$ cat src/rtl/readout_scheduler_pkg.sv
// Shared constants and types for the readout scheduler: default geometry,
// source index map and FSM state encoding.
package readout_scheduler_pkg;

    localparam int unsigned NSRC_DEF  = 5;
    localparam int unsigned DW_DEF    = 32;
    localparam int unsigned BURST_DEF = 16;
    localparam int unsigned CNT_W     = 32;

    localparam int unsigned SRC_TDC = 0;
    localparam int unsigned SRC_FE0 = 1;
    localparam int unsigned SRC_FE1 = 2;
    localparam int unsigned SRC_FE2 = 3;
    localparam int unsigned SRC_FE3 = 4;

    typedef enum logic {
        ST_IDLE  = 1'b0,
        ST_BURST = 1'b1
    } sched_state_e;

    // Width of a source index; never collapses to zero bits.
    function automatic int unsigned idx_w(input int unsigned n);
        return (n > 1) ? $clog2(n) : 1;
    endfunction

endpackage

$ cat src/rtl/readout_scheduler_if.sv
// Source-side / downstream-side bundle of the readout scheduler.
interface readout_scheduler_if
    import readout_scheduler_pkg::*;
#(
    parameter int unsigned NSRC = NSRC_DEF,
    parameter int unsigned DW   = DW_DEF
);
    localparam int unsigned IW = idx_w(NSRC);

    logic [NSRC-1:0]    ENABLE;
    logic [NSRC-1:0]    WRITE_REQ;
    logic [NSRC*DW-1:0] DATA_IN;
    logic [NSRC-1:0]    READ_GRANT;
    logic               READY_OUT;
    logic               WRITE_OUT;
    logic [DW-1:0]      DATA_OUT;
    logic [IW-1:0]      GRANT_ID;
    logic               BUSY;
    logic               CNT_CLR;
    logic [CNT_W-1:0]   WORD_CNT;

    modport master (
        input  ENABLE, WRITE_REQ, DATA_IN, READY_OUT, CNT_CLR,
        output READ_GRANT, WRITE_OUT, DATA_OUT, GRANT_ID, BUSY, WORD_CNT
    );

    modport slave (
        output ENABLE, WRITE_REQ, DATA_IN, READY_OUT, CNT_CLR,
        input  READ_GRANT, WRITE_OUT, DATA_OUT, GRANT_ID, BUSY, WORD_CNT
    );

endinterface

$ cat src/rtl/readout_scheduler_rr_pick.sv
// Rotating priority encoder: first requester after the last-served index wins,
// so the last-served source has the lowest priority.
module readout_scheduler_rr_pick #(
    parameter int unsigned NSRC = 5,
    parameter int unsigned IW   = 3
) (
    input  logic [NSRC-1:0] req_i,
    input  logic [IW-1:0]   last_i,
    output logic            valid_o,
    output logic [IW-1:0]   idx_o
);

    logic [IW-1:0] cand;

    // Walk from farthest to nearest so the nearest requester overwrites.
    always_comb begin
        valid_o = |req_i;
        idx_o   = '0;
        cand    = '0;
        for (int unsigned i = NSRC; i >= 1; i--) begin
            cand = IW'((32'(last_i) + i) % NSRC);
            if (req_i[cand]) idx_o = cand;
        end
    end

endmodule

$ cat src/rtl/readout_scheduler.sv
// Burst round-robin scheduler from per-source FWFT FIFOs into one shared
// downstream FIFO, with enable mask, back-pressure and a forwarded-word counter.
module readout_scheduler
    import readout_scheduler_pkg::*;
#(
    parameter int unsigned NSRC  = NSRC_DEF,
    parameter int unsigned BURST = BURST_DEF,
    parameter int unsigned DW    = DW_DEF
) (
    input logic                BUS_CLK,
    input logic                RSTn,
    readout_scheduler_if.master bus
);

    localparam int unsigned IW = idx_w(NSRC);
    localparam int unsigned CW = $clog2(BURST + 1);

    sched_state_e     state_q, state_d;
    logic [IW-1:0]    gid_q, gid_d;
    logic [CW-1:0]    cnt_q, cnt_d;
    logic             wr_q;
    logic [DW-1:0]    data_q, data_d;
    logic [CNT_W-1:0] wcnt_q, wcnt_d;

    logic [NSRC-1:0]  req_c;
    logic [NSRC-1:0]  grant_c;
    logic             pick_valid_c;
    logic [IW-1:0]    pick_idx_c;
    logic             src_live_c;
    logic             pop_c;

    assign req_c      = bus.WRITE_REQ & bus.ENABLE;
    assign src_live_c = bus.WRITE_REQ[gid_q] & bus.ENABLE[gid_q];
    assign pop_c      = (state_q == ST_BURST) & src_live_c & bus.READY_OUT;

    readout_scheduler_rr_pick #(
        .NSRC (NSRC),
        .IW   (IW)
    ) u_pick (
        .req_i   (req_c),
        .last_i  (gid_q),
        .valid_o (pick_valid_c),
        .idx_o   (pick_idx_c)
    );

    // Next state, grant and burst count; a stall holds the grant without popping.
    always_comb begin
        state_d = state_q;
        gid_d   = gid_q;
        cnt_d   = cnt_q;
        grant_c = '0;
        unique case (state_q)
            ST_IDLE: begin
                if (pick_valid_c) begin
                    state_d = ST_BURST;
                    gid_d   = pick_idx_c;
                    cnt_d   = '0;
                end
            end
            ST_BURST: begin
                if (pop_c) begin
                    grant_c[gid_q] = 1'b1;
                    cnt_d          = cnt_q + CW'(1);
                end
                if (!src_live_c || (pop_c && (cnt_q == CW'(BURST - 1)))) begin
                    state_d = ST_IDLE;
                end
            end
            default: state_d = ST_IDLE;
        endcase
    end

    assign data_d = pop_c ? bus.DATA_IN[32'(gid_q) * DW +: DW] : data_q;
    assign wcnt_d = bus.CNT_CLR ? '0 : (wcnt_q + CNT_W'(wr_q));

    always_ff @(posedge BUS_CLK) begin
        if (!RSTn) begin
            state_q <= ST_IDLE;
            gid_q   <= IW'(NSRC - 1);
            cnt_q   <= '0;
            wr_q    <= 1'b0;
            data_q  <= '0;
            wcnt_q  <= '0;
        end else begin
            state_q <= state_d;
            gid_q   <= gid_d;
            cnt_q   <= cnt_d;
            wr_q    <= |grant_c;
            data_q  <= data_d;
            wcnt_q  <= wcnt_d;
        end
    end

    assign bus.READ_GRANT = grant_c;
    assign bus.WRITE_OUT  = wr_q;
    assign bus.DATA_OUT   = data_q;
    assign bus.GRANT_ID   = gid_q;
    assign bus.BUSY       = (state_q == ST_BURST);
    assign bus.WORD_CNT   = wcnt_q;

endmodule

$ cat src/flat_wrapper.sv
// flat-port wrapper written by rule: the top's interface ports become plain ports
module readout_scheduler_flat import readout_scheduler_pkg::*;
#(
    parameter int unsigned NSRC  = NSRC_DEF,
    parameter int unsigned BURST = BURST_DEF,
    parameter int unsigned DW    = DW_DEF
)
  (BUS_CLK, RSTn, bus_ENABLE, bus_WRITE_REQ, bus_DATA_IN, bus_READY_OUT, bus_CNT_CLR, bus_READ_GRANT, bus_WRITE_OUT, bus_DATA_OUT, bus_GRANT_ID, bus_BUSY, bus_WORD_CNT);
  readout_scheduler_if #(.NSRC(NSRC), .DW(DW)) bus_i ();
  input logic BUS_CLK;
  input logic RSTn;
  input wire logic [$bits(bus_i.ENABLE)-1:0] bus_ENABLE;
  input wire logic [$bits(bus_i.WRITE_REQ)-1:0] bus_WRITE_REQ;
  input wire logic [$bits(bus_i.DATA_IN)-1:0] bus_DATA_IN;
  input wire logic [$bits(bus_i.READY_OUT)-1:0] bus_READY_OUT;
  input wire logic [$bits(bus_i.CNT_CLR)-1:0] bus_CNT_CLR;
  output wire logic [$bits(bus_i.READ_GRANT)-1:0] bus_READ_GRANT;
  output wire logic [$bits(bus_i.WRITE_OUT)-1:0] bus_WRITE_OUT;
  output wire logic [$bits(bus_i.DATA_OUT)-1:0] bus_DATA_OUT;
  output wire logic [$bits(bus_i.GRANT_ID)-1:0] bus_GRANT_ID;
  output wire logic [$bits(bus_i.BUSY)-1:0] bus_BUSY;
  output wire logic [$bits(bus_i.WORD_CNT)-1:0] bus_WORD_CNT;
  assign bus_i.ENABLE = bus_ENABLE;
  assign bus_i.WRITE_REQ = bus_WRITE_REQ;
  assign bus_i.DATA_IN = bus_DATA_IN;
  assign bus_i.READY_OUT = bus_READY_OUT;
  assign bus_i.CNT_CLR = bus_CNT_CLR;
  assign bus_READ_GRANT = bus_i.READ_GRANT;
  assign bus_WRITE_OUT = bus_i.WRITE_OUT;
  assign bus_DATA_OUT = bus_i.DATA_OUT;
  assign bus_GRANT_ID = bus_i.GRANT_ID;
  assign bus_BUSY = bus_i.BUSY;
  assign bus_WORD_CNT = bus_i.WORD_CNT;
  readout_scheduler #(.NSRC(NSRC), .BURST(BURST), .DW(DW)) u_core (.BUS_CLK(BUS_CLK), .RSTn(RSTn), .bus(bus_i));
endmodule
$ cat config.mk
export PLATFORM = asap7
export DESIGN_NAME = readout_scheduler_flat
export DESIGN_NICKNAME = d
export VERILOG_FILES = /design/src/rtl/readout_scheduler_pkg.sv /design/src/rtl/readout_scheduler_if.sv /design/src/rtl/readout_scheduler_rr_pick.sv /design/src/rtl/readout_scheduler.sv /design/src/flat_wrapper.sv
export SDC_FILE = /design/constraint.sdc
export NUM_CORES = 1
export LEC_CHECK = 0
export BUFFER_PORTS_ARGS = -buffer_cell BUFx2_ASAP7_75t_R
export CAP_MARGIN = 20
export CORE_MARGIN = 2
export CORE_UTILIZATION = 51
export CORNER = TC
export DETAILED_ROUTE_END_ITERATION = 8
export GPL_ROUTABILITY_DRIVEN = 0
export GPL_TIMING_DRIVEN = 0
export HOLD_SLACK_MARGIN = 12.0
export PLACE_DENSITY = 0.91
export SETUP_SLACK_MARGIN = 30.0
export SYNTH_ARGS = -nofsm -noshare
export SYNTH_HDL_FRONTEND = slang
export SYNTH_SLANG_ARGS = --single-unit
$ cat constraint.sdc
# times in ps, capacitances in fF
create_clock -name BUS_CLK -period 490 [get_ports BUS_CLK]
set_input_delay 98 -clock BUS_CLK [delete_from_list [all_inputs] [get_ports BUS_CLK]]
set_output_delay 98 -clock BUS_CLK [all_outputs]
set_load 0.5 [all_outputs]
==> impl_metrics.csv, run 1 <==
group,metric,value,unit
outcome,status,"finished clean",
synthesis,seq_area_frac_synth,27.5,%
clocking,h-tree-depth,3,
synthesis,synth_xor_xnor_area_share,0.837,%
floorplan,io_pins,248,
finish,finalNetCount,1143,
finish,syn2layout_area_growth,29.7,%
global_routing,grt_use_total,10.6,%
synthesis,synth-simple-area-share,30.6,%
floorplan,rows,45,
finish,final_common_cell,"BUFx2",
global_routing,grt_pass1_wl,3600,um
floorplan,die-area,269,um^2
min_path,hold_path_class,"in2reg",
finish,drive_gt1_share,52.5,%
setup_path,end_kind,"primary output",
run,drv_cap,0,
timing,hold_viol_final,0,
drt,via_per_inst,7.08,
synthesis,synth.avg_cell_area,0.111,um^2
drt,via_count,7535,
drt,routed_wl,2440,um
synthesis,yosys_warnings,1,
drt,drcViolationCount,0,
drt,drt_iter0_drc,324,
setup_path,path_buf_inv,3,
synthesis,synth-seq-cells,74,
finish,fillCellCount,816,
power,vdd_drop_max,2.85,mV
finish,most-common-layout-cells,"BUFx2 (296), AO21x1 (119), AND2x2 (117)",
timing,fmax,2240,MHz
synthesis,synth_fp_nets,882,
placement,dp_hpwl,2090,um
drt,ant_nets,0,
setup_path,worstPathMaxFanout,10,
timing,rsz0062_at_grt,"no",
floorplan,die_x,16.4,um
clocking,clk_latency,63,ps
floorplan,core,150,um^2
timing,finalMaxSlewViolations,0,
setup_path,cp_data_required_time,392,ps
timing,whs,56.1,ps
timing,skew,4.32,ps
drt,first_pass_iters,4,
power,power_density,7780,nW/um^2
power,total_leakage_power,94.7,nW
timing,post-route-min-period,446,ps
timing,setup-violations-final,0,
timing,setup_tns,0,ps
setup_path,arrival,348,ps
floorplan,initial_core_util,52.4,%
setup_path,cp_slowest_cell,"DFFHQNx2",
clocking,cts_tree,"done",
finish,num_antenna_cells,0,
setup_path,cp_top_family,"simple AND/OR/NAND/NOR gates",
setup_path,critPathLaunchType,"register",
drt,drt-wirelength-per-cell,2.30,um
synthesis,synth_compound_area_share,31.8,%
timing,fin_crit_sh,91.0,%
clocking,root_buffer,"BUFx4",
global_routing,grt_max_degree,13,
floorplan,die_y,16.4,um
global_routing,grt.overflow.total,0,
clocking,clock-sinks,74,
setup_path,cpPeakStageDelay,77,ps
synthesis,synth_cells,708,
clocking,path_clk_slew,23,ps
timing,slew_headroom,79.3,%
synthesis,synthTopCellsByArea,"DFFHQNx1 (28%), AO21x1 (13%), AND2x2 (13%)",
synthesis,netlist_area,78.4,um^2
synthesis,synthAdderAreaFrac,0.167,%
placement,io_buffers,247,
clocking,cts_made_buffers,9,
synthesis,yosys.area.top_type,"DFFHQNx1",
global_routing,grt_pass1_vias,6843,
clocking,clockBufferDepth,2,
setup_path,worstSetupPathType,"reg2out",
synthesis,yosysUniqueCellTypes,30,
synthesis,synth_top_cell_area_share,27.5,%
synthesis,synth_comb_area_leader,"compound AO/OA/AOI/OAI gates",
setup_path,crit_top_cell,"AND2x2",
setup_path,cp_cell_sequence,"BUFx4f -> AND3x4 -> AND2x2 -> OA21x2 -> AND2x2 -> BUFx6f -> AND3x1 -> BUFx2",
timing,worstMarginPinSlew,66.3,ps
[report_power, final]
| group | total, mW | leakage, nW | switching (mW) | internal (mW) |
|---|---|---|---|---|
| Combinational | 0.455 | 75.6 | 0.216 | 0.239 |
| Clock | 0.141 | 2.76 | 0.0631 | 0.0775 |
| Sequential | 0.195 | 16.3 | 0.00408 | 0.191 |
[cells by family (layout without fill, tap and decap cells)]
group                      after synthesis  after routing
xor gates and xnor gates                 4              4
DFF                                     74             74
and+or+nand+nor                        270            270
adders and majority gates                1              1
buffers and inverters                  127            393
AOI/OAI and AO/OA                      232            232
[what timing repair did]
item	CTS	global route
gates resized for setup	10	2
setup buffers	2	1
hold buffers	0	0
pin swaps	1	0
setup endpoints to repair	3	3
gates cloned	0	0
[metal layers]
| layer | GRT usage [%] | part of all wire, % | vias to the layer above | routed length, um |
|---|---|---|---|---|
| M1 | - | - | 2987 | - |
| M5 | 6.22 | 10 | 0 | 249 |
| M4 | 6.44 | 17 | 166 | 426 |
| M6 | 0 | 0 | 0 | 0 |
| M7 | 0 | 0 | - | 0 |
| M3 | 18.6 | 40 | 669 | 985 |
| M2 | 21.3 | 32 | 3713 | 781 |
[per-stage QoR]
step | total power, mW | cell area, um^2 | utilization, % | instances | setup WS (ps)
after global routing | 0.815 | 102 | 68.0 | 1064 | 32.4
after CTS | 0.786 | 102 | 67.9 | 1063 | 38.0
final | 0.791 | 102 | 68.0 | 1064 | 44.0
after floorplan | 0.568 | 78.4 | - | 708 | 70.4
after global placement | 0.644 | 99.0 | 66.2 | 1045 | 48.4
after detailed placement | 0.647 | 99.0 | 66.2 | 1045 | 45.7
[Yosys cell counts]
cell type / instances
BUFx2: 52
AND2x2: 117
AOI21x1: 8
OR5x1: 4
AO32x1: 2
INVx1: 75
OA211x2: 37
OA21x2: 15
OAI21x1: 7
MAJx2: 1
AO211x2: 1
XNOR2x1: 1
AO31x2: 1
DFFHQNx1: 74
OR4x1: 9
AO21x1: 119
OR3x1: 24
OR3x2: 1
AND3x1: 49
AOI211x1: 1
AND2x4: 1
XOR2x2: 1
XNOR2x2: 2
NOR2x1: 9
AO22x1: 2
NAND2x1: 41
AND4x1: 3
OR2x2: 12
AO221x1: 37
AOI221x1: 2
[sequential cells by signal, summed over array words and instances, names as in the netlist]
signal and cells:
u_core.bus.GRANT_ID 3, u_core.cnt_q 5, u_core.bus.WRITE_OUT 1, u_core.bus.BUSY 1
u_core.bus.WORD_CNT 32, u_core.bus.DATA_OUT 32
[tightest hold or removal path: cells and delay by family]
kind | cells | cell delay, ps
buffers and inverters | 2 | 20
and+or+nand+nor | 1 | 14
[final timing paths]
kind	from	end	slack (ps)	cells past startpoint
hold / removal	bus_CNT_CLR	u_core.bus.WORD_CNT[0]$_SDFF_PP0_	56	3
setup reg to reg	u_core.bus.WORD_CNT[2]$_SDFF_PP0_	u_core.bus.WORD_CNT[31]$_SDFF_PP0_	45	8
setup / recovery	u_core.bus.GRANT_ID[1]$_SDFFE_PN0P_	bus_READ_GRANT[2]	44	8
hold reg to reg	u_core.bus.WORD_CNT[30]$_SDFF_PP0_	u_core.bus.WORD_CNT[30]$_SDFF_PP0_	70	2
[layout make-up]
class / instances / area [um^2] / area share (%)
clock buffer: 14 / 1.95 / 1.92
inverter: 75 / 3.31 / 3.26
multi-input combinational: 507 / 49.8 / 49.0
tap: 90 / 2.62 / 2.58
buffer: 52 / 3.94 / 3.87
clock inverter: 2 / 0.146 / 0.143
timing repair buffer: 250 / 18.3 / 18.0
sequential: 74 / 21.6 / 21.2
Power figures use the tool's default switching activity.
==> run 2, diff against run 1 <==
--- a/config.mk
+++ b/config.mk
@@ -6,15 +6,15 @@
 export NUM_CORES = 1
 export LEC_CHECK = 0
 export BUFFER_PORTS_ARGS = -buffer_cell BUFx2_ASAP7_75t_R
-export CAP_MARGIN = 20
 export CORE_MARGIN = 2
-export CORE_UTILIZATION = 51
+export CORE_UTILIZATION = 53
 export CORNER = TC
+export CTS_BUF_LIST = BUFx8_ASAP7_75t_R
 export DETAILED_ROUTE_END_ITERATION = 8
 export GPL_ROUTABILITY_DRIVEN = 0
 export GPL_TIMING_DRIVEN = 0
 export HOLD_SLACK_MARGIN = 12.0
-export PLACE_DENSITY = 0.91
+export PLACE_DENSITY = 0.94
 export SETUP_SLACK_MARGIN = 30.0
 export SYNTH_ARGS = -nofsm -noshare
 export SYNTH_HDL_FRONTEND = slang
==> constraint.sdc (replaced) <==
# times in ps, capacitances in fF
create_clock -name BUS_CLK -period 536 [get_ports BUS_CLK]
set_input_delay 107.2 -clock BUS_CLK [delete_from_list [all_inputs] [get_ports BUS_CLK]]
set_output_delay 107.2 -clock BUS_CLK [all_outputs]
set_load 0.5 [all_outputs]
==> run 2 against run 1 <==
Worst setup slack got worse by 2.3 ps. Sequential share of layout area up 0.082 points. Clock-buffer cell count decreased by 2. Critical path depth unchanged. Hold slack improved by 13 ps. Wire length up 1.6%. Critical path type unchanged. Critical endpoint is now bus_READ_GRANT[0]. Highest routed layer unchanged.
==> impl_metrics.csv, run 2 (synthesized netlist as in run 1, its figures left out) <==
group,metric,value,unit
floorplan,die-area,261,um^2
setup_path,end_kind,"primary output",
finish,fillCellCount,786,
finish,finalNetCount,1140,
setup_path,critPathLaunchType,"register",
power,total_leakage_power,94.0,nW
finish,final_cells,1058,
drt,routed_wl,2480,um
floorplan,die_x,16.2,um
clocking,cts_tree,"done",
setup_path,worstSetupPathType,"reg2out",
timing,rsz0062_at_grt,"no",
global_routing,grt_use_total,11.1,%
finish,num_antenna_cells,0,
clocking,h-tree-depth,3,
timing,skew,3.08,ps
setup_path,cpPeakStageDelay,72,ps
placement,io_buffers,247,
power,power_density,7140,nW/um^2
clocking,clock-sinks,74,
floorplan,rows,44,
clocking,clk_latency,53,ps
drt,dr_wl_m3,1030,um
setup_path,cp_data_required_time,429,ps
setup_path,reg2reg_from,"u_core.bus.WRITE_OUT$_SDFF_PN0_",
global_routing,grt.overflow.total,0,
global_routing,grt_pass1_wl,3700,um
drt,drt_iter0_drc,221,
floorplan,io_pins,248,
finish,final_common_cell,"BUFx2",
global_routing,grt_max_degree,12,
finish,most-common-layout-cells,"BUFx2 (299), AO21x1 (119), AND2x2 (117)",
drt,ant_nets,0,
placement,dp_hpwl,2120,um
timing,setup_tns,0,ps
timing,finalMaxSlewViolations,0,
clocking,path_clk_slew,14,ps
finish,syn2layout_area_growth,29.2,%
power,vdd_drop_max,1.80,mV
drt,drt-wirelength-per-cell,2.34,um
setup_path,r2r_setup_slack,88,ps
drt,drcViolationCount,0,
placement,place_inst,1043,
clocking,clockBufferDepth,2,
power,power.total,0.723,mW
clocking,root_buffer,"BUFx8",
global_routing,grt_pass1_vias,7078,
timing,worstMarginPinSlew,70.7,ps
clocking,cts_made_buffers,9,
setup_path,cp_cell_sequence,"BUFx2 -> AND3x2 -> AND2x2 -> OA21x2 -> AND2x2 -> BUFx2 -> AND3x1 -> BUFx2",
run,drv_cap,0,
min_path,worstHoldStart,"u_core.bus.WORD_CNT[30]$_SDFF_PP0_",
setup_path,rr_worst_depth,8,
timing,whs,69.5,ps
drt,wl_m4,447,um
clocking,ctsHoldBuffers,0,
placement,dp_slack,80.0,ps
floorplan,die_y,16.2,um
finish,design_area,101,um^2
setup_path,arrival,387,ps
min_path,hold_end,"u_core.bus.WORD_CNT[30]$_SDFF_PP0_",
timing,hold_viol_final,0,
floorplan,initial_core_util,54.5,%
drt,routedLengthm2,758,um
timing,fmax,2020,MHz
timing,fin_crit_sh,92.2,%
finish,drive_gt1_share,52.2,%
placement,dpl_cell_area,98.9,um^2
timing,setup-violations-final,0,
timing,slew_headroom,77.9,%
setup_path,cp_slowest_cell,"DFFHQNx2",
finish,final_util,70.5,%
setup_path,worstPathMaxFanout,10,
min_path,holdPathStages,2,
drt,first_pass_iters,4,
setup_path,worst_r2r_endpoint,"u_core.bus.WORD_CNT[31]$_SDFF_PP0_",
setup_path,crit_top_cell,"BUFx2",
timing,finalWorstSetupSlack,41.6,ps
drt,via_per_inst,7.23,
drt,via_count,7647,
timing,post-route-min-period,494,ps
outcome,status,"finished clean",
min_path,hold_path_class,"reg2reg",
floorplan,core,144,um^2
[run 2: cell types whose count changed in the layout (fill, tap and decap cells not counted), sizes merged]
cell  delta
BUF      -5
INV      +1
[run 2: layout make-up]
class / instances / area (um^2) / share of cell area (%)
Inverter: 75 / 3.31 / 3.27
Buffer: 52 / 3.79 / 3.74
Timing Repair Buffer: 247 / 18.0 / 17.8
Sequential cell: 74 / 21.6 / 21.3
Clock buffer: 12 / 2.10 / 2.07
Tap cell: 88 / 2.57 / 2.53
Multi-Input combinational cell: 507 / 49.7 / 49.1
Clock inverter: 3 / 0.175 / 0.173
[run 2: routing by layer]
| layer | track usage (%) | up-vias | share of wire, % |
|---|---|---|---|
| M2 | 21.2 | 3812 | 31 |
| M1 | - | 2981 | - |
| M7 | 0 | - | 0 |
| M6 | 0 | 0 | 0 |
| M3 | 19.8 | 703 | 41 |
| M5 | 6.58 | 0 | 9.9 |
| M4 | 7.20 | 151 | 18 |
[run 2: timing repair]
action / CTS / global route
endpoints found under the hold margin: 0 / 0
resized for setup: 1 / 3
setup endpoints to repair: 3 / 3
setup buffers: 0 / 0
[run 2: worst max path at each step]
stage | slack (ps) | startpoint | end
after floorplan | 116 | u_core.bus.WRITE_OUT$_SDFF_PN0_ | u_core.bus.WORD_CNT[31]$_SDFF_PP0_
after global placement | 83 | bus_WRITE_REQ[3] | bus_READ_GRANT[0]
after detailed placement | 80 | bus_WRITE_REQ[3] | bus_READ_GRANT[0]
after CTS | 32 | u_core.bus.GRANT_ID[2]$_SDFFE_PN1P_ | bus_READ_GRANT[0]
after global routing | 32 | u_core.bus.GRANT_ID[1]$_SDFFE_PN0P_ | bus_READ_GRANT[0]
final | 42 | u_core.bus.GRANT_ID[1]$_SDFFE_PN0P_ | bus_READ_GRANT[0]
[run 2: critical path, delay by kind of cell, from the launching register on]
family	cells	cell delay [ps]
AOI/OAI and AO/OA	1	32
buffers and inverters	3	96
DFF	1	72
and+or+nand+nor	4	130
[run 2: power breakdown]
group	internal [mW]	switching (mW)
clock network	0.0770	0.0564
logic	0.214	0.196
registers	0.176	0.00394
